`config.mk`:
```
export PLATFORM = ihp-sg13g2
export DESIGN_NAME = mux_seq_nto1_flat
export DESIGN_NICKNAME = d
export VERILOG_FILES = /design/src/rtl/mux_pkg.sv /design/src/rtl/mux_seq_nto1_if.sv /design/src/rtl/mux_word_nto1.sv /design/src/rtl/mux_seq_nto1.sv /design/src/flat_wrapper.sv
export SDC_FILE = /design/constraint.sdc
export NUM_CORES = 1
export LEC_CHECK = 0
export ABC_AREA = 1
export BUFFER_PORTS_ARGS = -buffer_cell sg13g2_buf_2
export CORE_MARGIN = 20
export CORE_UTILIZATION = 60
export CTS_CLUSTER_SIZE = 7
export DETAILED_ROUTE_END_ITERATION = 7
export PLACE_DENSITY = 0.85
export SETUP_SLACK_MARGIN = 0.05
export SLEW_MARGIN = 30
export SYNTH_ARGS = -nofsm -noshare
export SYNTH_HDL_FRONTEND = slang
export SYNTH_HIERARCHICAL = 1
export SYNTH_SLANG_ARGS = --single-unit
```
`constraint.sdc`:
```
create_clock -name clk -period 2.5 [get_ports clk]
set_clock_uncertainty 0.15 [all_clocks]
set_input_delay 0.25 -clock clk [delete_from_list [all_inputs] [get_ports clk]]
set_output_delay 0.25 -clock clk [all_outputs]
set_load 0.1 [all_outputs]
```
`src/rtl/mux_pkg.sv`:
```
// mux_pkg: shared types and helpers for the sequenced N-to-1 word multiplexer.
//   state_e     - sequencer states (IDLE: one word per input beat, SCAN: walking the buffer)
//   MODE_*      - values of the mode input sampled on input accept
//   idx_width() - channel-index width for a given channel count (never below 1 bit)
package mux_pkg;

  typedef enum logic {
    IDLE = 1'b0,
    SCAN = 1'b1
  } state_e;

  localparam logic MODE_DIRECT = 1'b0;
  localparam logic MODE_SCAN   = 1'b1;

  function automatic int idx_width(input int n);
    return (n <= 2) ? 1 : $clog2(n);
  endfunction

endpackage

```
`src/rtl/mux_seq_nto1_if.sv`:
```
// mux_seq_nto1_if: input-beat and output-word handshakes of mux_seq_nto1.
//   in_data   N*W  channel k at bits [k*W +: W]
//   in_valid / in_ready    input beat, accepted when both are high
//   mode, sel              sampled only when an input beat is accepted
//   out_data / out_ch / out_last   registered output word, its channel, end-of-beat flag
//   out_valid / out_ready  output word, accepted when both are high
//   busy, dbg_state        sequencer observation (busy = state is SCAN)
//
// Handshake rule for both sides: a transfer happens on a rising clock edge where
// valid and ready are both high; the producer holds valid and its payload stable
// until that edge, and ready never depends on the valid of the same channel.
interface mux_seq_nto1_if
  import mux_pkg::*;
#(
  parameter int N = 8,
  parameter int W = 8
) ();

  localparam int SW = idx_width(N);

  logic [N*W-1:0] in_data;
  logic           in_valid;
  logic           in_ready;
  logic           mode;
  logic [SW-1:0]  sel;
  logic [W-1:0]   out_data;
  logic [SW-1:0]  out_ch;
  logic           out_last;
  logic           out_valid;
  logic           out_ready;
  logic           busy;
  state_e         dbg_state;

  // Environment side: drives the input beat and the downstream ready.
  modport master (
    output in_data, in_valid, mode, sel, out_ready,
    input  in_ready, out_data, out_ch, out_last, out_valid, busy, dbg_state
  );

  // Multiplexer side.
  modport slave (
    input  in_data, in_valid, mode, sel, out_ready,
    output in_ready, out_data, out_ch, out_last, out_valid, busy, dbg_state
  );

endinterface

```
`src/rtl/mux_word_nto1.sv`:
```
// mux_word_nto1: combinational N-to-1 word select from a flat bus.
//   data_i  N*W  word k at bits [k*W +: W]
//   idx_i   SW   selected word index
//   word_o  W    selected word, or 0 when idx_i >= N
module mux_word_nto1
  import mux_pkg::*;
#(
  parameter int N = 8,
  parameter int W = 8,
  localparam int SW = idx_width(N)
) (
  input  logic [N*W-1:0] data_i,
  input  logic [SW-1:0]  idx_i,
  output logic [W-1:0]   word_o
);

  // Indices with no matching word fall through to the zero default.
  always_comb begin
    word_o = '0;
    for (int k = 0; k < N; k++) begin
      if (int'(idx_i) == k) begin
        word_o = data_i[k*W +: W];
      end
    end
  end

endmodule

```
`src/rtl/mux_seq_nto1.sv`:
```
// mux_seq_nto1: registered N-to-1 word multiplexer with a channel sequencer.
//   clk  rising-edge clock
//   rst  synchronous active-high reset, wins over any handshake in the same cycle
//   bus  mux_seq_nto1_if.slave (input beat, output word, busy/debug state)
// Direct mode registers the selected channel once per accepted beat. Scan mode
// captures every channel and emits them in order 0..N-1, one per output handshake.
module mux_seq_nto1
  import mux_pkg::*;
#(
  parameter int N = 8,
  parameter int W = 8
) (
  input  logic            clk,
  input  logic            rst,
  mux_seq_nto1_if.slave   bus
);

  localparam int SW = idx_width(N);
  // idx has to reach N after the final word is loaded, so it is one bit wider
  // than a channel index whenever N is a power of two.
  localparam int IW = idx_width(N + 1);
  localparam logic [IW-1:0] IDX_N    = IW'(N);
  localparam logic [IW-1:0] IDX_LAST = IW'(N - 1);

  state_e         state_q;
  logic [IW-1:0]  idx_q;
  logic [IW-1:0]  idx_d;
  logic [N*W-1:0] buf_q;
  logic [W-1:0]   data_q;
  logic [SW-1:0]  ch_q;
  logic           last_q;
  logic           valid_q;

  logic           in_ready;
  logic           in_fire;
  logic           out_fire;
  logic [W-1:0]   direct_word;
  logic [W-1:0]   scan_word;

  // Ready is held low while rst is asserted so no beat appears to be accepted
  // during reset; otherwise a new beat is taken only when the output register
  // is free or being emptied in the same cycle.
  assign in_ready = !rst && (state_q == IDLE) && (!valid_q || bus.out_ready);
  assign in_fire  = bus.in_valid && in_ready;
  assign out_fire = valid_q && bus.out_ready;
  assign idx_d    = idx_q + IW'(1);

  mux_word_nto1 #(.N(N), .W(W)) u_direct (
    .data_i (bus.in_data),
    .idx_i  (bus.sel),
    .word_o (direct_word)
  );

  mux_word_nto1 #(.N(N), .W(W)) u_scan (
    .data_i (buf_q),
    .idx_i  (idx_q[SW-1:0]),
    .word_o (scan_word)
  );

  always_ff @(posedge clk) begin
    if (rst) begin
      state_q <= IDLE;
      idx_q   <= '0;
      buf_q   <= '0;
      data_q  <= '0;
      ch_q    <= '0;
      last_q  <= 1'b0;
      valid_q <= 1'b0;
    end else begin
      case (state_q)
        IDLE: begin
          if (in_fire) begin
            if (bus.mode == MODE_SCAN) begin
              buf_q   <= bus.in_data;
              data_q  <= bus.in_data[W-1:0];
              ch_q    <= '0;
              last_q  <= (N == 1);
              valid_q <= 1'b1;
              idx_q   <= IW'(1);
              state_q <= SCAN;
            end else begin
              data_q  <= direct_word;
              ch_q    <= bus.sel;
              last_q  <= 1'b1;
              valid_q <= 1'b1;
            end
          end else if (out_fire) begin
            valid_q <= 1'b0;
          end
        end
        SCAN: begin
          if (out_fire) begin
            if (last_q) begin
              // Final word taken: leave SCAN; in_ready rises next cycle.
              valid_q <= 1'b0;
              state_q <= IDLE;
            end else if (idx_q < IDX_N) begin
              data_q <= scan_word;
              ch_q   <= idx_q[SW-1:0];
              last_q <= (idx_q == IDX_LAST);
              idx_q  <= idx_d;
            end
          end
        end
        default: state_q <= IDLE;
      endcase
    end
  end

  assign bus.in_ready  = in_ready;
  assign bus.out_data  = data_q;
  assign bus.out_ch    = ch_q;
  assign bus.out_last  = last_q;
  assign bus.out_valid = valid_q;
  assign bus.busy      = (state_q == SCAN);
  assign bus.dbg_state = state_q;

endmodule

```
`src/flat_wrapper.sv`:
```
// flat-port wrapper written by rule: the top's interface ports become plain ports
module mux_seq_nto1_flat import mux_pkg::*;
#(
  parameter int N = 8,
  parameter int W = 8
)
  (clk, rst, bus_in_data, bus_in_valid, bus_mode, bus_sel, bus_out_ready, bus_in_ready, bus_out_data, bus_out_ch, bus_out_last, bus_out_valid, bus_busy, bus_dbg_state);
  mux_seq_nto1_if #(.N(N), .W(W)) bus_i ();
  input  logic clk;
  input  logic rst;
  input wire logic [$bits(bus_i.in_data)-1:0] bus_in_data;
  input wire logic [$bits(bus_i.in_valid)-1:0] bus_in_valid;
  input wire logic [$bits(bus_i.mode)-1:0] bus_mode;
  input wire logic [$bits(bus_i.sel)-1:0] bus_sel;
  input wire logic [$bits(bus_i.out_ready)-1:0] bus_out_ready;
  output wire logic [$bits(bus_i.in_ready)-1:0] bus_in_ready;
  output wire logic [$bits(bus_i.out_data)-1:0] bus_out_data;
  output wire logic [$bits(bus_i.out_ch)-1:0] bus_out_ch;
  output wire logic [$bits(bus_i.out_last)-1:0] bus_out_last;
  output wire logic [$bits(bus_i.out_valid)-1:0] bus_out_valid;
  output wire logic [$bits(bus_i.busy)-1:0] bus_busy;
  output wire logic [$bits(bus_i.dbg_state)-1:0] bus_dbg_state;
  assign bus_i.in_data = bus_in_data;
  assign bus_i.in_valid = bus_in_valid;
  assign bus_i.mode = bus_mode;
  assign bus_i.sel = bus_sel;
  assign bus_i.out_ready = bus_out_ready;
  assign bus_in_ready = bus_i.in_ready;
  assign bus_out_data = bus_i.out_data;
  assign bus_out_ch = bus_i.out_ch;
  assign bus_out_last = bus_i.out_last;
  assign bus_out_valid = bus_i.out_valid;
  assign bus_busy = bus_i.busy;
  assign bus_dbg_state = bus_i.dbg_state;
  mux_seq_nto1 #(.N(N), .W(W)) u_core (.clk(clk), .rst(rst), .bus(bus_i));
endmodule
```
`ihp-sg13g2_excerpts/config.mk`:
```
# Excerpt of ihp-sg13g2/config.mk
# A value set with ?= is a default, which the design's own settings replace.
export DONT_USE_CELLS += \
sg13g2_lgcp_1 \
sg13g2_sighold \
sg13g2_slgcp_1 \
sg13g2_dfrbp_2
export IO_PLACER_V ?= Metal2
export IO_PLACER_H ?= Metal3
export CORE_MARGIN ?= 17.5
export PLACE_DENSITY ?= 0.65
export MIN_ROUTING_LAYER    ?= Metal2
export MAX_ROUTING_LAYER    ?= Metal5
```
`ihp-sg13g2_excerpts/tech.lef`:
```
# Excerpt of ihp-sg13g2/lef/sg13g2_tech.lef
LAYER Metal1
  TYPE ROUTING ;
  DIRECTION HORIZONTAL ;
  PITCH 0.42 ;
  WIDTH 0.16 ;
END Metal1
LAYER Metal2
  TYPE ROUTING ;
  DIRECTION VERTICAL ;
  PITCH 0.48 ;
  WIDTH 0.20 ;
END Metal2
LAYER Metal3
  TYPE ROUTING ;
  DIRECTION HORIZONTAL ;
  PITCH 0.42 ;
  WIDTH 0.20 ;
END Metal3
LAYER Metal4
  TYPE ROUTING ;
  DIRECTION VERTICAL ;
  PITCH 0.48 ;
  WIDTH 0.20 ;
END Metal4
LAYER Metal5
  TYPE ROUTING ;
  DIRECTION HORIZONTAL ;
  PITCH 0.42 ;
  WIDTH 0.20 ;
END Metal5
# Excerpt of ihp-sg13g2/lef/sg13g2_stdcell.lef
SITE CoreSite
  CLASS CORE ;
  SIZE 0.48 BY 3.78 ;
END CoreSite
```
`ihp-sg13g2_excerpts/setRC.tcl`:
```
# Excerpt of ihp-sg13g2/setRC.tcl
# Resistance in kohm and capacitance in pF, per um of wire. Final timing uses extracted values instead.
set_layer_rc -layer Metal2 -resistance 2.53519E-03 -capacitance 1.69121E-04
set_layer_rc -layer Metal3 -resistance 1.54329E-03 -capacitance 1.82832E-04
set_layer_rc -layer Metal4 -resistance 6.31424E-04 -capacitance 1.66454E-04
set_layer_rc -layer Metal5 -resistance 6.84051E-04 -capacitance 8.57431E-05
set_wire_rc -signal -resistance 2.07259E-03 -capacitance 1.73072E-04
set_wire_rc -clock -resistance 2.48603E-03 -capacitance 1.44812E-04
```
`ihp-sg13g2_excerpts/cells.lib`:
```
/* Excerpt of the cell library that the flow read, with its values unchanged. Cells: for some kinds
   of gate, the type with the most total area after synthesis of the first run. Some cells of the
   worst setup path after synthesis of the first run are included. Delay tables are given for some
   arcs of that path, cut to the rows and columns near its slews and loads. Further tables are
   examples, with their first few index points only. Everything else is left out. */
/* ihp-sg13g2/lib/sg13g2_stdcell_typ_1p20V_25C.lib */
library (sg13g2_stdcell_typ_1p20V_25C) {
  delay_model : table_lookup;
  capacitive_load_unit (1,pf);
  leakage_power_unit : "1pW";
  time_unit : "1ns";
  voltage_unit : "1V";
  input_threshold_pct_fall : 50;
  input_threshold_pct_rise : 50;
  nom_temperature : 25;
  nom_voltage : 1.2;
  output_threshold_pct_fall : 50;
  output_threshold_pct_rise : 50;
  slew_lower_threshold_pct_fall : 20;
  slew_lower_threshold_pct_rise : 20;
  slew_upper_threshold_pct_fall : 80;
  slew_upper_threshold_pct_rise : 80;
  operating_conditions (sg13g2_stdcell_typ_1p20V_25C) {
    process : 1;
    temperature : 25;
    voltage : 1.2;
  }
  power_lut_template (POWER_7x7ds1) {
    variable_1 : input_transition_time;
    variable_2 : total_output_net_capacitance;
  }
  lu_table_template (TIMING_DELAY_7x7ds1) {
    variable_1 : input_net_transition;
    variable_2 : total_output_net_capacitance;
  }
  power_lut_template (passive_POWER_7x1ds1) {
    variable_1 : input_transition_time;
  }
  cell (sg13g2_a21oi_1) {
    area : 9.072;
    cell_leakage_power : 114.477;
    pin (Y) {
      direction : "output";
      function : "!((A1*A2)+B1)";
      max_capacitance : 0.3;
    }
    pin (A1) {
      direction : "input";
      capacitance : 0.00301392;
    }
    pin (A2) {
      direction : "input";
      capacitance : 0.00304949;
    }
    pin (B1) {
      direction : "input";
      capacitance : 0.00287829;
    }
  }
  cell (sg13g2_buf_2) {
    area : 9.072;
    pin (X) {
      direction : "output";
      function : "A";
      max_capacitance : 0.6;
      timing () {
        related_pin : "A";
        timing_sense : positive_unate;
        timing_type : combinational;
        cell_fall (TIMING_DELAY_7x7ds1) {
          index_1 ("0.174, 0.3294");
          index_2 ("0.001, 0.0468");
          values ( \
            "0.121182, 0.185907", \
            "0.154834, 0.224317" \
          );
        }
      }
    }
    pin (A) {
      direction : "input";
      capacitance : 0.00261926;
    }
  }
  cell (sg13g2_dfrbpq_1) {
    area : 48.9888;
    cell_leakage_power : 510.516;
    pin (Q) {
      direction : "output";
      function : "IQ";
      max_capacitance : 0.3;
      timing () {
        related_pin : "CLK";
        timing_sense : non_unate;
        timing_type : rising_edge;
        cell_fall (TIMING_DELAY_7x7ds1) {
          index_1 ("0.0186, 0.0966");
          index_2 ("0.039, 0.0648, 0.108");
          values ( \
            "0.243731, 0.300859, 0.396453", \
            "0.281603, 0.338701, 0.434144" \
          );
        }
      }
    }
    pin (CLK) {
      direction : "input";
      capacitance : 0.00276968;
      internal_power () {
        rise_power (passive_POWER_7x1ds1) {
          index_1 ("0.0186, 0.0966");
          values ( \
            "0.0110468, 0.0106605" \
          );
        }
      }
    }
    pin (D) {
      direction : "input";
      capacitance : 0.00141962;
    }
    pin (RESET_B) {
      direction : "input";
      capacitance : 0.00508666;
    }
    ff (IQ,IQN) {
      clear : "RESET_B'";
      clocked_on : "CLK";
      next_state : "D";
    }
  }
  cell (sg13g2_nand2_1) {
    area : 7.2576;
    cell_leakage_power : 81.2456;
    pin (Y) {
      direction : "output";
      function : "!(A*B)";
      max_capacitance : 0.3;
      internal_power () {
        related_pin : "B";
        rise_power (POWER_7x7ds1) {
          index_1 ("0.0186, 0.0966, 0.174");
          index_2 ("0.001, 0.0234, 0.039");
          values ( \
            "0.00191815, 0.00206323, 0.00203896", \
            "0.00176814, 0.00192937, 0.00193448", \
            "0.00188254, 0.00186873, 0.00190522" \
          );
        }
      }
    }
    pin (A) {
      direction : "input";
      capacitance : 0.00288593;
    }
    pin (B) {
      direction : "input";
      capacitance : 0.00297812;
    }
  }
  cell (sg13g2_nor2_2) {
    area : 10.8864;
    pin (Y) {
      direction : "output";
      function : "!(A+B)";
      max_capacitance : 0.3;
      timing () {
        related_pin : "A";
        timing_sense : negative_unate;
        timing_type : combinational;
        cell_rise (TIMING_DELAY_7x7ds1) {
          index_1 ("0.0186, 0.0966");
          index_2 ("0.001, 0.0234");
          values ( \
            "0.0393946, 0.106203", \
            "0.0627281, 0.136898" \
          );
        }
      }
    }
    pin (A) {
      direction : "input";
      capacitance : 0.00580332;
    }
    pin (B) {
      direction : "input";
      capacitance : 0.00560432;
    }
  }
  cell (sg13g2_nor2b_1) {
    area : 9.072;
    pin (Y) {
      direction : "output";
      function : "!(A+!B_N)";
      max_capacitance : 0.3;
      timing () {
        related_pin : "B_N";
        timing_sense : positive_unate;
        timing_type : combinational;
        cell_rise (TIMING_DELAY_7x7ds1) {
          index_1 ("0.0186, 0.0966");
          index_2 ("0.0648, 0.108");
          values ( \
            "0.441362, 0.689935", \
            "0.475574, 0.724119" \
          );
        }
      }
    }
    pin (A) {
      direction : "input";
      capacitance : 0.00292348;
    }
    pin (B_N) {
      direction : "input";
      capacitance : 0.00226593;
    }
  }
}
```
Use of the excerpt's cells after synthesis of the first run

Instances and area:

| cell type        | count | area of all instances (um2) |
|---|---|---|
| dfrbpq_1         | 82    | 4017.1 |
| nand2_1          | 168   | 1219.3 |
| a21oi_1          | 85    | 771.1 |
| nor2_2           | 11    | 119.8 |
| buf_2            | 13    | 117.9 |
| nor2b_1          | 3     | 27.2 |
| other types (15) | 352   | 2912.0 |
| total            | 714   | 9184.4 |

Slew, load and delay along the worst setup path after synthesis of the first run

Ideal clock, no wire load.

Path kind: register to output
Launch clock arrival: 0.0000 ns

Arc by arc:

| cell type | arc      | transitions  | input transition (ns) | output load (pF) | cell delay (ns) | output arrival (ns) |
|---|---|---|---|---|---|---|
| dfrbpq_1  | CLK to Q | rise to fall | 0.0000                | 0.1048           | 0.3804          | 0.3804 |
| buf_2     | A to X   | fall to fall | 0.3217                | 0.0248           | 0.1892          | 0.5696 |
| nor2_2    | A to Y   | fall to rise | 0.0598                | 0.0054           | 0.0656          | 0.6352 |
| nor2b_1   | B_N to Y | rise to rise | 0.0452                | 0.1000           | 0.6556          | 1.2908 |

Arrival: 1.2908 ns
Required time: 2.1000 ns
Path slack: 0.8092 ns

==> results of run 1 <==
[power groups by stage]
stage	logic [mW]	clock network [mW]	registers [mW]
floorplan	0.191	0	1.94
global placement	0.337	0	1.90
detailed placement	0.348	0	1.90
CTS	0.401	0.882	1.88
global route	0.452	0.936	1.89
finish	0.419	0.874	1.88
[layout make-up]
class                      instances  area (µm²)  area share
clock inverter                    14        76.2     0.00638
sequential                        82        4020       0.336
inverter                          93         517      0.0433
tie                               82         595      0.0498
timing repair buffer             206        2180       0.182
clock buffer                      17         392      0.0328
multi-input combinational        499        4170       0.349
[per-layer routing]
layer   vias to the layer above  wire length (µm)  GRT usage
Metal5                        -                32          0
Metal3                      365              9560      0.166
Metal4                        2              2400     0.0105
Metal2                     2586             12400      0.339
Metal1                     2823                 -          -
[path summary, 6_finish.rpt]
check | end | start | cells past startpoint
worst min-delay path | u_core/buf_q[56] | bus_in_data[56] | 3
worst max-delay path | u_core/bus.out_data[4] | u_core/idx_q[0] | 12
worst max register to register | u_core/bus.out_data[4] | u_core/idx_q[0] | 12
worst min register to register | u_core/buf_q[51] | u_core/buf_q[51] | 2
[layout by cell type, fill, tap and decap left out, drive strengths merged]
cell / Yosys / routed
nand2: 170 / 170
buf: 39 / 165
inv: 93 / 107
a21oi: 85 / 85
o21ai: 82 / 82
dfrbpq: 82 / 82
tiehi: 1 / 82
nor2: 72 / 72
nand3: 71 / 71
dlygate4sd3: 0 / 58
nand2b: 9 / 9
nor3: 4 / 4
nor2b: 3 / 3
a22oi: 2 / 2
nand4: 1 / 1
[stage by stage]
stage	std cells	util	instance area, µm²	hold WS [ns]	power (mW)
detailed placement	904	0.706	10500	0.128	2.25
finish	993	0.801	11900	0.00586	3.18
CTS	989	0.796	11900	0.000805	3.17
floorplan	795	-	9770	0.116	2.13
global route	993	0.801	11900	0.000286	3.28
global placement	904	0.706	10500	0.124	2.24
[sequential cells by signal (all words and copies together) (netlist names)]
signal,count
u_core/bus.out_ch,3
u_core/bus.busy,1
u_core/idx_q,4
u_core/bus.out_last,1
u_core/bus.out_data,8
u_core/bus.out_valid,1
u_core/buf_q,64
[cells in the mapped netlist (all sizes together)]
cell,instances
nor3,4
nand4,1
nand2b,9
a21oi,85
o21ai,82
dfrbpq,82
a22oi,2
inv,93
nor2,72
buf,39
nor2b,3
nand2,170
tiehi,1
nand3,71
[timing repair]
action / 4_1_cts / 5_1_grt
endpoints found under the setup margin: 0 / 0
setup buffers: 0 / 0
hold buffers: 54 / 4
endpoints found under the hold margin: 54 / 4
[cell families after synthesis]
| logic type | after synthesis | share of synthesized area |
|---|---|---|
| AOI/OAI and AO/OA | 169 | 0.167 |
| buffers and inverters | 132 | 0.108 |
| DFF | 82 | 0.437 |
| other | 1 | 0.000790 |
| and+or+nand+nor | 330 | 0.287 |
[critical path, cell delays in order, from the launching register on]
cell	delay [ns]
dfrbpq_1	0.25
buf_1	0.17
nor2_2	0.07
buf_1	0.19
nand3_1	0.08
nand2_1	0.07
nor2_1	0.15
nand2_1	0.10
nand2b_1	0.10
o21ai_1	0.08
nor2_1	0.07
a21oi_1	0.07
nor2_1	0.04
==> flow_summary.json, run 1 <==
{
  "cellInternalPower_mw": 2.52,
  "logic_pwr_share": 0.132,
  "pins_over_their_fanout_limit": 1,
  "area_growth_syn_to_layout_pct": 30.1,
  "routed_via_density": 5.82,
  "detailed_place_hpwl_um": 18500,
  "tightest_slew_ns": 0.311,
  "tritoncts_clock_tree": "built",
  "power_frac_clock": 0.275,
  "vdd.ir_drop.worst_uv": 8090,
  "start_util": 0.616,
  "synthesized_area_divided_by_synthesized_cell_count_um2": 12.9,
  "diodes": 0,
  "timing.max_cap.violations": 0,
  "number_of_cell_rows": 32,
  "chipWidth_um": 164,
  "worst-endpoint-arrival_ns": 1.79,
  "synthDominantCellAreaShare": 0.437,
  "yosys_warnings": 6,
  "first_global_vias": 5380,
  "setup_slack_ns": 0.783,
  "route.detailed.drc": 0,
  "drtPass1Iterations": 4,
  "clock-sinks": 82,
  "h-tree-depth": 4,
  "type_of_the_tightest_min_delay_check": "primary input to register",
  "cts_root_buf": "buf_4",
  "setup.worst_path.class": "register to register",
  "worst_setup_path_end_kind": "register",
  "power.static_leakage_nw": 266,
  "grt_start_max_net_pins": 17,
  "mappedNetlistArea_um2": 9180,
  "dieHeight_um": 164,
  "finalSetupViolCount": 0,
  "synth.top_cells.by_area": "dfrbpq_1 (44%), nand2_1 (13%), a21oi_1 (8.4%), o21ai_1 (8.1%), nand3_1 (7.0%)",
  "synth_seq_area_share": 0.437,
  "rsz0062_at_grt": "false",
  "power.switching_mw": 0.662,
  "cts-buffers-inserted": 17,
  "path_max_fanout": 8,
  "gpl.final_weighted_congestion": 0.521,
  "tapCellCount": 0,
  "synth.distinct_cells": 21,
  "grt_util_all_layers": 0.123,
  "grt_antenna_before_repair": 0,
  "rrSetupSlack_ns": 0.78,
  "drt_iter0_markers": 447,
  "relSlewSlack": 0.876,
  "routed_wirelength_um": 24400,
  "finalCriticalPeriod_ns": 1.72,
  "gr-total-overflow": 0,
  "final_min_period_over_clock_period": 0.687,
  "ctsLongestPathBuffers": 2,
  "status": "finished, violations left",
  "wire_per_inst_um": 24.5,
  "post_route_cells_drive_above_1_share": 0.124,
  "synth_area_leader_cell": "dfrbpq_1",
  "floorplan.core_area_um2": 14900,
  "setup_total_negative_slack_ns": 0,
  "clk_pin_slew_ns": 0.03,
  "post_cts_resized": 0,
  "nNetsFinal": 1053,
  "cellPowerDensity_nw_per_um2": 266,
  "ioPinCount": 88,
  "clk-insertion-delay-late_ns": 0.34,
  "num-fill-cells": 629,
  "portBuffers": 87,
  "route.antenna.remaining_nets": 0,
  "worstPathRequired_ns": 2.57,
  "share_seq_of_total_power": 0.593,
  "timing.final.hold_violations": 0,
  "synthCells": 714,
  "dpl_worst_slack_ns": 0.724,
  "swShare": 0.208,
  "via_count_of_the_routed_design": 5776,
  "failed_checks": "fanout limit",
  "final-max-slew-violation-count": 0,
  "timing.critical_path.from_type": "register",
  "wire_length_of_the_first_global_routing_pass_um": 36900,
  "design.die.area_um2": 26800,
  "synth_seq_cells": 82,
  "max_freq_ghz": 0.582
}
No activity file was read; power rests on OpenSTA's default activity.
==> inputs of run 2 (changes only) <==
Settings changed: CORE_UTILIZATION 60 to 52, PLACE_DENSITY 0.85 to 0.78.
Clock period 2.5 ns to 1.4 ns, I/O delays scaled along.
==> flow_summary.json, run 2 (synthesis results as in run 1) <==
{
  "routed_via_density": 5.74,
  "failed_checks": "fanout limit, setup timing",
  "max_freq_ghz": 0.697,
  "tapCellCount": 0,
  "timing.reg2reg.worst_path_depth": 12,
  "wirelength_metal2_um": 13300,
  "number_of_cell_rows": 34,
  "largest_reg_flops": 64,
  "routed_wirelength_um": 25800,
  "drtPass1Iterations": 5,
  "type_of_the_tightest_min_delay_check": "primary input to register",
  "logic_pwr_share": 0.152,
  "timing.critical_path.from_type": "register",
  "sequence_of_cells_on_the_critical_path": "buf_2 > nor3_2 > buf_2 > nand2_2 > nand2_2 > nor2_2 > nand2_1 > nand2b_1 > o21ai_1 > nor2_1 > a21oi_1 > nor2_1",
  "slowest_stage": "dfrbpq_2",
  "worst_r2r_endpoint": "u_core/bus.out_data[3]",
  "drt_iter0_markers": 414,
  "diodes": 0,
  "status": "finished, violations left",
  "first_global_vias": 5791,
  "dr_wl_metal4_um": 2440,
  "tritoncts_clock_tree": "built",
  "final_min_period_over_clock_period": 1.02,
  "route.antenna.remaining_nets": 0,
  "finalSetupViolCount": 3,
  "relSlewSlack": 0.911,
  "timing.critical_path.max_delay_family": "simple AND/OR/NAND/NOR gates",
  "clk-insertion-delay-late_ns": 0.34,
  "power_frac_clock": 0.267,
  "portBuffers": 87,
  "cts-buffers-inserted": 17,
  "gr-total-overflow": 0,
  "whs_path_depth": 5,
  "regMostFlops": "u_core/buf_q",
  "min_from": "bus_in_valid",
  "start_util": 0.539,
  "chipWidth_um": 173,
  "floorplan.core_area_um2": 17000,
  "setup.worst_path.class": "register to register",
  "route.detailed.drc": 0,
  "most-common-layout-cells": "nand2_1 (143), buf_2 (111), inv_1 (102)",
  "num-fill-cells": 725,
  "final-max-slew-violation-count": 0,
  "post-route-util": 0.776,
  "detailed_place_hpwl_um": 18900,
  "grt_antenna_before_repair": 0,
  "via_count_of_the_routed_design": 6097,
  "timing.critical_path.buf_inv": 2,
  "ioPinCount": 88,
  "ctsLongestPathBuffers": 2,
  "worst_setup_path_end_kind": "register",
  "leading_cell_type_in_the_layout_fill_and_taps_excluded": "nand2_1",
  "cts_root_buf": "buf_4",
  "cellInternalPower_mw": 4.60,
  "design.die.area_um2": 29900,
  "vdd.ir_drop.worst_uv": 8170,
  "hold-path-endpoint": "u_core/idx_q[3]",
  "area_growth_syn_to_layout_pct": 43.9,
  "timing.max_cap.violations": 0,
  "gpl.final_weighted_congestion": 0.525,
  "h-tree-depth": 4,
  "area_after_detailed_placement_um2": 11100,
  "rsz0062_at_grt": "true",
  "post_route_cell_area_um2": 13200,
  "tightest_slew_ns": 0.224,
  "finalCriticalPeriod_ns": 1.43,
  "share_seq_of_total_power": 0.581,
  "pins_over_their_fanout_limit": 1,
  "dieHeight_um": 173,
  "clock-sinks": 82,
  "cellPowerDensity_nw_per_um2": 440,
  "path_max_fanout": 6,
  "swShare": 0.209,
  "total_power_mw": 5.82,
  "top_layer": "Metal5",
  "grt_start_max_net_pins": 17,
  "timing.final.hold_violations": 0,
  "wire_per_inst_um": 24.3,
  "grt_util_all_layers": 0.112,
  "power.static_leakage_nw": 348,
  "rrSetupSlack_ns": -0.03,
  "nNetsFinal": 1123,
  "worstPathRequired_ns": 1.46,
  "wire_length_of_the_first_global_routing_pass_um": 38600,
  "crit-reg2reg-launch": "u_core/idx_q[0]",
  "setup_slack_ns": -0.0346,
  "critical-path-max-stage-delay_ns": 0.24,
  "power.switching_mw": 1.22,
  "worst-endpoint-arrival_ns": 1.50,
  "clk_pin_slew_ns": 0.04,
  "dr_wl_metal3_um": 10100,
  "post_route_cells_drive_above_1_share": 0.214
}
## run 2: changes by cell type in the layout (fill, tap and decap cells not counted), sizes merged
cell and change:
buf +59, dlygate4sd3 +11
## run 2: routing by layer
layer	vias up	GRT usage
Metal3	381	0.161
Metal2	2745	0.294
Metal1	2968	-
Metal4	3	0.0126
Metal5	-	0
## run 2: layout make-up
class | count | area (µm²) | area share
Clock buffer | 17 | 392 | 0.0296
Inverter | 93 | 526 | 0.0398
Clock inverter | 14 | 76.2 | 0.00576
Multi-Input combinational cell | 499 | 4320 | 0.327
Timing Repair Buffer | 276 | 3280 | 0.248
Tie cell | 82 | 595 | 0.0450
Sequential cell | 82 | 4030 | 0.305
## run 2: power groups by stage
stage               Clock [mW]  Sequential (mW)  Combinational (mW)
floorplan                    0             3.46               0.342
global placement             0             3.40               0.668
detailed placement           0             3.41               0.685
CTS                       1.57             3.37               0.822
global route              1.67             3.38               0.958
finish                    1.56             3.38               0.885
## run 2: per-stage QoR
step / instances / setup WS (ns) / TNS, ns / hold slack [ns]
CTS: 1057 / 0.0454 / 0 / 0.0179
floorplan: 795 / 0.0734 / 0 / 0.116
global route: 1063 / -0.107 / -0.658 / 0.0354
finish: 1063 / -0.0346 / -0.0617 / 0.0334
global placement: 942 / -0.151 / -0.629 / 0.125
detailed placement: 943 / -0.155 / -0.793 / 0.131
## run 2: worst max-delay path by stage
stage / to / from / cells past startpoint
finish: u_core/bus.out_data[3] / u_core/idx_q[0] / 12
global route: u_core/bus.out_data[3] / u_core/idx_q[0] / 12
CTS: u_core/bus.out_data[7] / u_core/idx_q[0] / 13
detailed placement: u_core/bus.out_data[4] / bus_sel[2] / 14
global placement: u_core/bus.out_data[4] / bus_sel[2] / 14
floorplan: u_core/bus.out_ch[1] / u_core/bus.busy / 9
## run 2: worst reg2reg max path: cells and delay by family (launching register included)
kind	cells	stage delay (ns)
buffers and inverters	2	0.27
AOI/OAI and AO/OA	2	0.11
DFF	1	0.24
and+or+nand+nor	8	0.57
## run 2: what timing repair did
action / 4_1_cts / 5_1_grt
setup buffers: 14 / 6
hold endpoints to repair: 70 / 0
resized for setup: 22 / 50
hold buffers: 69 / 0
pin swaps: 11 / 26
setup endpoints to repair: 10 / 50
==> inputs of run 3 (changes only) <==
Clock period 1.4 ns to 1.3 ns, I/O delays scaled along.
==> flow_summary.json, run 3 (synthesis results as in run 1) <==
{
  "type_of_the_tightest_min_delay_check": "primary input to register",
  "timing.max_cap.violations": 0,
  "first_global_vias": 5668,
  "dieHeight_um": 173,
  "pins_over_their_fanout_limit": 1,
  "ioPinCount": 88,
  "route.detailed.drc": 0,
  "failed_checks": "fanout limit, setup timing",
  "area_growth_syn_to_layout_pct": 48.4,
  "routed_via_density": 5.81,
  "leading_cell_type_in_the_layout_fill_and_taps_excluded": "nand2_1",
  "drt_iter0_markers": 504,
  "finalCriticalPeriod_ns": 1.40,
  "detailed_place_hpwl_um": 18600,
  "tightest_slew_ns": 0.271,
  "total_power_mw": 6.35,
  "grt_antenna_before_repair": 0,
  "num-fill-cells": 678,
  "status": "finished, violations left",
  "clock-sinks": 82,
  "route.antenna.remaining_nets": 0,
  "most-common-layout-cells": "nand2_1 (150), buf_2 (112), inv_1 (102)",
  "timing.final.hold_violations": 0,
  "rsz0062_at_grt": "true",
  "tapCellCount": 0,
  "gpl.final_weighted_congestion": 0.543,
  "wirelength_metal2_um": 14100,
  "numPlacedInstances": 944,
  "tritoncts_clock_tree": "built",
  "final_min_period_over_clock_period": 1.08,
  "clk-insertion-delay-late_ns": 0.33,
  "grt_start_max_net_pins": 17,
  "clk_pin_slew_ns": 0.04,
  "ctsLongestPathBuffers": 2,
  "floorplan.core_area_um2": 17000,
  "post_route_cells_drive_above_1_share": 0.223,
  "wire_per_inst_um": 25.6,
  "nNetsFinal": 1122,
  "chipWidth_um": 173,
  "instances_no_fill": 1062,
  "post_route_cell_area_um2": 13600,
  "finalSetupViolCount": 10,
  "dr_wl_metal3_um": 10400,
  "regMostFlops": "u_core/buf_q",
  "setup_slack_ns": -0.104,
  "largest_reg_flops": 64,
  "setup_total_negative_slack_ns": -0.628,
  "max_freq_ghz": 0.712,
  "vdd.ir_drop.worst_uv": 16100,
  "start_util": 0.539,
  "setup.worst_path.class": "register to register",
  "final-max-slew-violation-count": 0,
  "gr-total-overflow": 0,
  "path_max_fanout": 7,
  "drtPass1Iterations": 4,
  "worst-endpoint-arrival_ns": 1.47,
  "dr_wl_metal4_um": 2610,
  "number_of_cell_rows": 34,
  "portBuffers": 87,
  "relSlewSlack": 0.892,
  "wire_length_of_the_first_global_routing_pass_um": 38000,
  "grt_util_all_layers": 0.111,
  "timing.critical_path.from_type": "register",
  "diodes": 0,
  "power.static_leakage_nw": 335,
  "cts_root_buf": "buf_4",
  "cellPowerDensity_nw_per_um2": 466,
  "routed_wirelength_um": 27100,
  "design.die.area_um2": 29900,
  "h-tree-depth": 4,
  "cts-buffers-inserted": 17,
  "worstPathRequired_ns": 1.37,
  "via_count_of_the_routed_design": 6175,
  "area_after_detailed_placement_um2": 11100,
  "worst_setup_path_end_kind": "register",
  "dpl_worst_slack_ns": -0.289
}
run 3: worst max-delay path: stages, from the launching register on:
cell      delay, ns
dfrbpq_2       0.21
buf_2          0.09
nor2_2         0.10
buf_4          0.14
nand3_1        0.11
nand2_1        0.10
nor2_2         0.08
nand2_1        0.04
nand2b_1       0.07
o21ai_1        0.05
nor2_1         0.06
a21oi_1        0.04
nor2_1         0.05
run 3: what timing repair did:
item	4_1_cts	5_1_grt
setup buffers	13	13
hold endpoints to repair	67	0
gates resized for setup	23	96
endpoints found under the setup margin	31	81
pin swaps	12	42
hold buffers	66	0
run 3: where the power goes:
| part | internal [mW] | switching [mW] |
|---|---|---|
| combinational | 0.466 | 0.567 |
| clock | 0.961 | 0.724 |
| sequential | 3.58 | 0.0547 |
run 3: layer usage:
layer   global-route usage  up-vias  part of all wire
Metal5                   0        -            0.0018
Metal4             0.00898       11             0.096
Metal3               0.156      398              0.38
Metal2               0.297     2801              0.52
Metal1                   -     2965                 -
run 3: path summary, 6_finish.rpt:
kind	startpoint	to	slack [ns]	depth (start not counted)
worst min register to register	u_core/buf_q[62]	u_core/buf_q[62]	0.14	2
worst max-delay path	u_core/idx_q[1]	u_core/bus.out_data[3]	-0.10	12
worst max register to register	u_core/idx_q[1]	u_core/bus.out_data[3]	-0.10	12
worst min-delay path	bus_out_ready	u_core/bus.out_valid	0.008	6
run 3: metrics by stage:
step            util  hold WS (ns)
2_1_floorplan      -         0.116
3_3_place_gp   0.652         0.125
3_5_place_dp   0.652         0.132
4_1_cts        0.755        0.0325
5_1_grt        0.801        0.0374
6_report       0.801       0.00768
run 3: cell type report:
type | instances | area, µm² | area share
Timing Repair Buffer | 275 | 3680 | 0.270
Sequential cell | 82 | 4030 | 0.295
Multi-Input combinational cell | 499 | 4330 | 0.318
Clock buffer | 17 | 392 | 0.0287
Tie cell | 82 | 595 | 0.0437
Clock inverter | 14 | 76.2 | 0.00559
Inverter | 93 | 533 | 0.0391
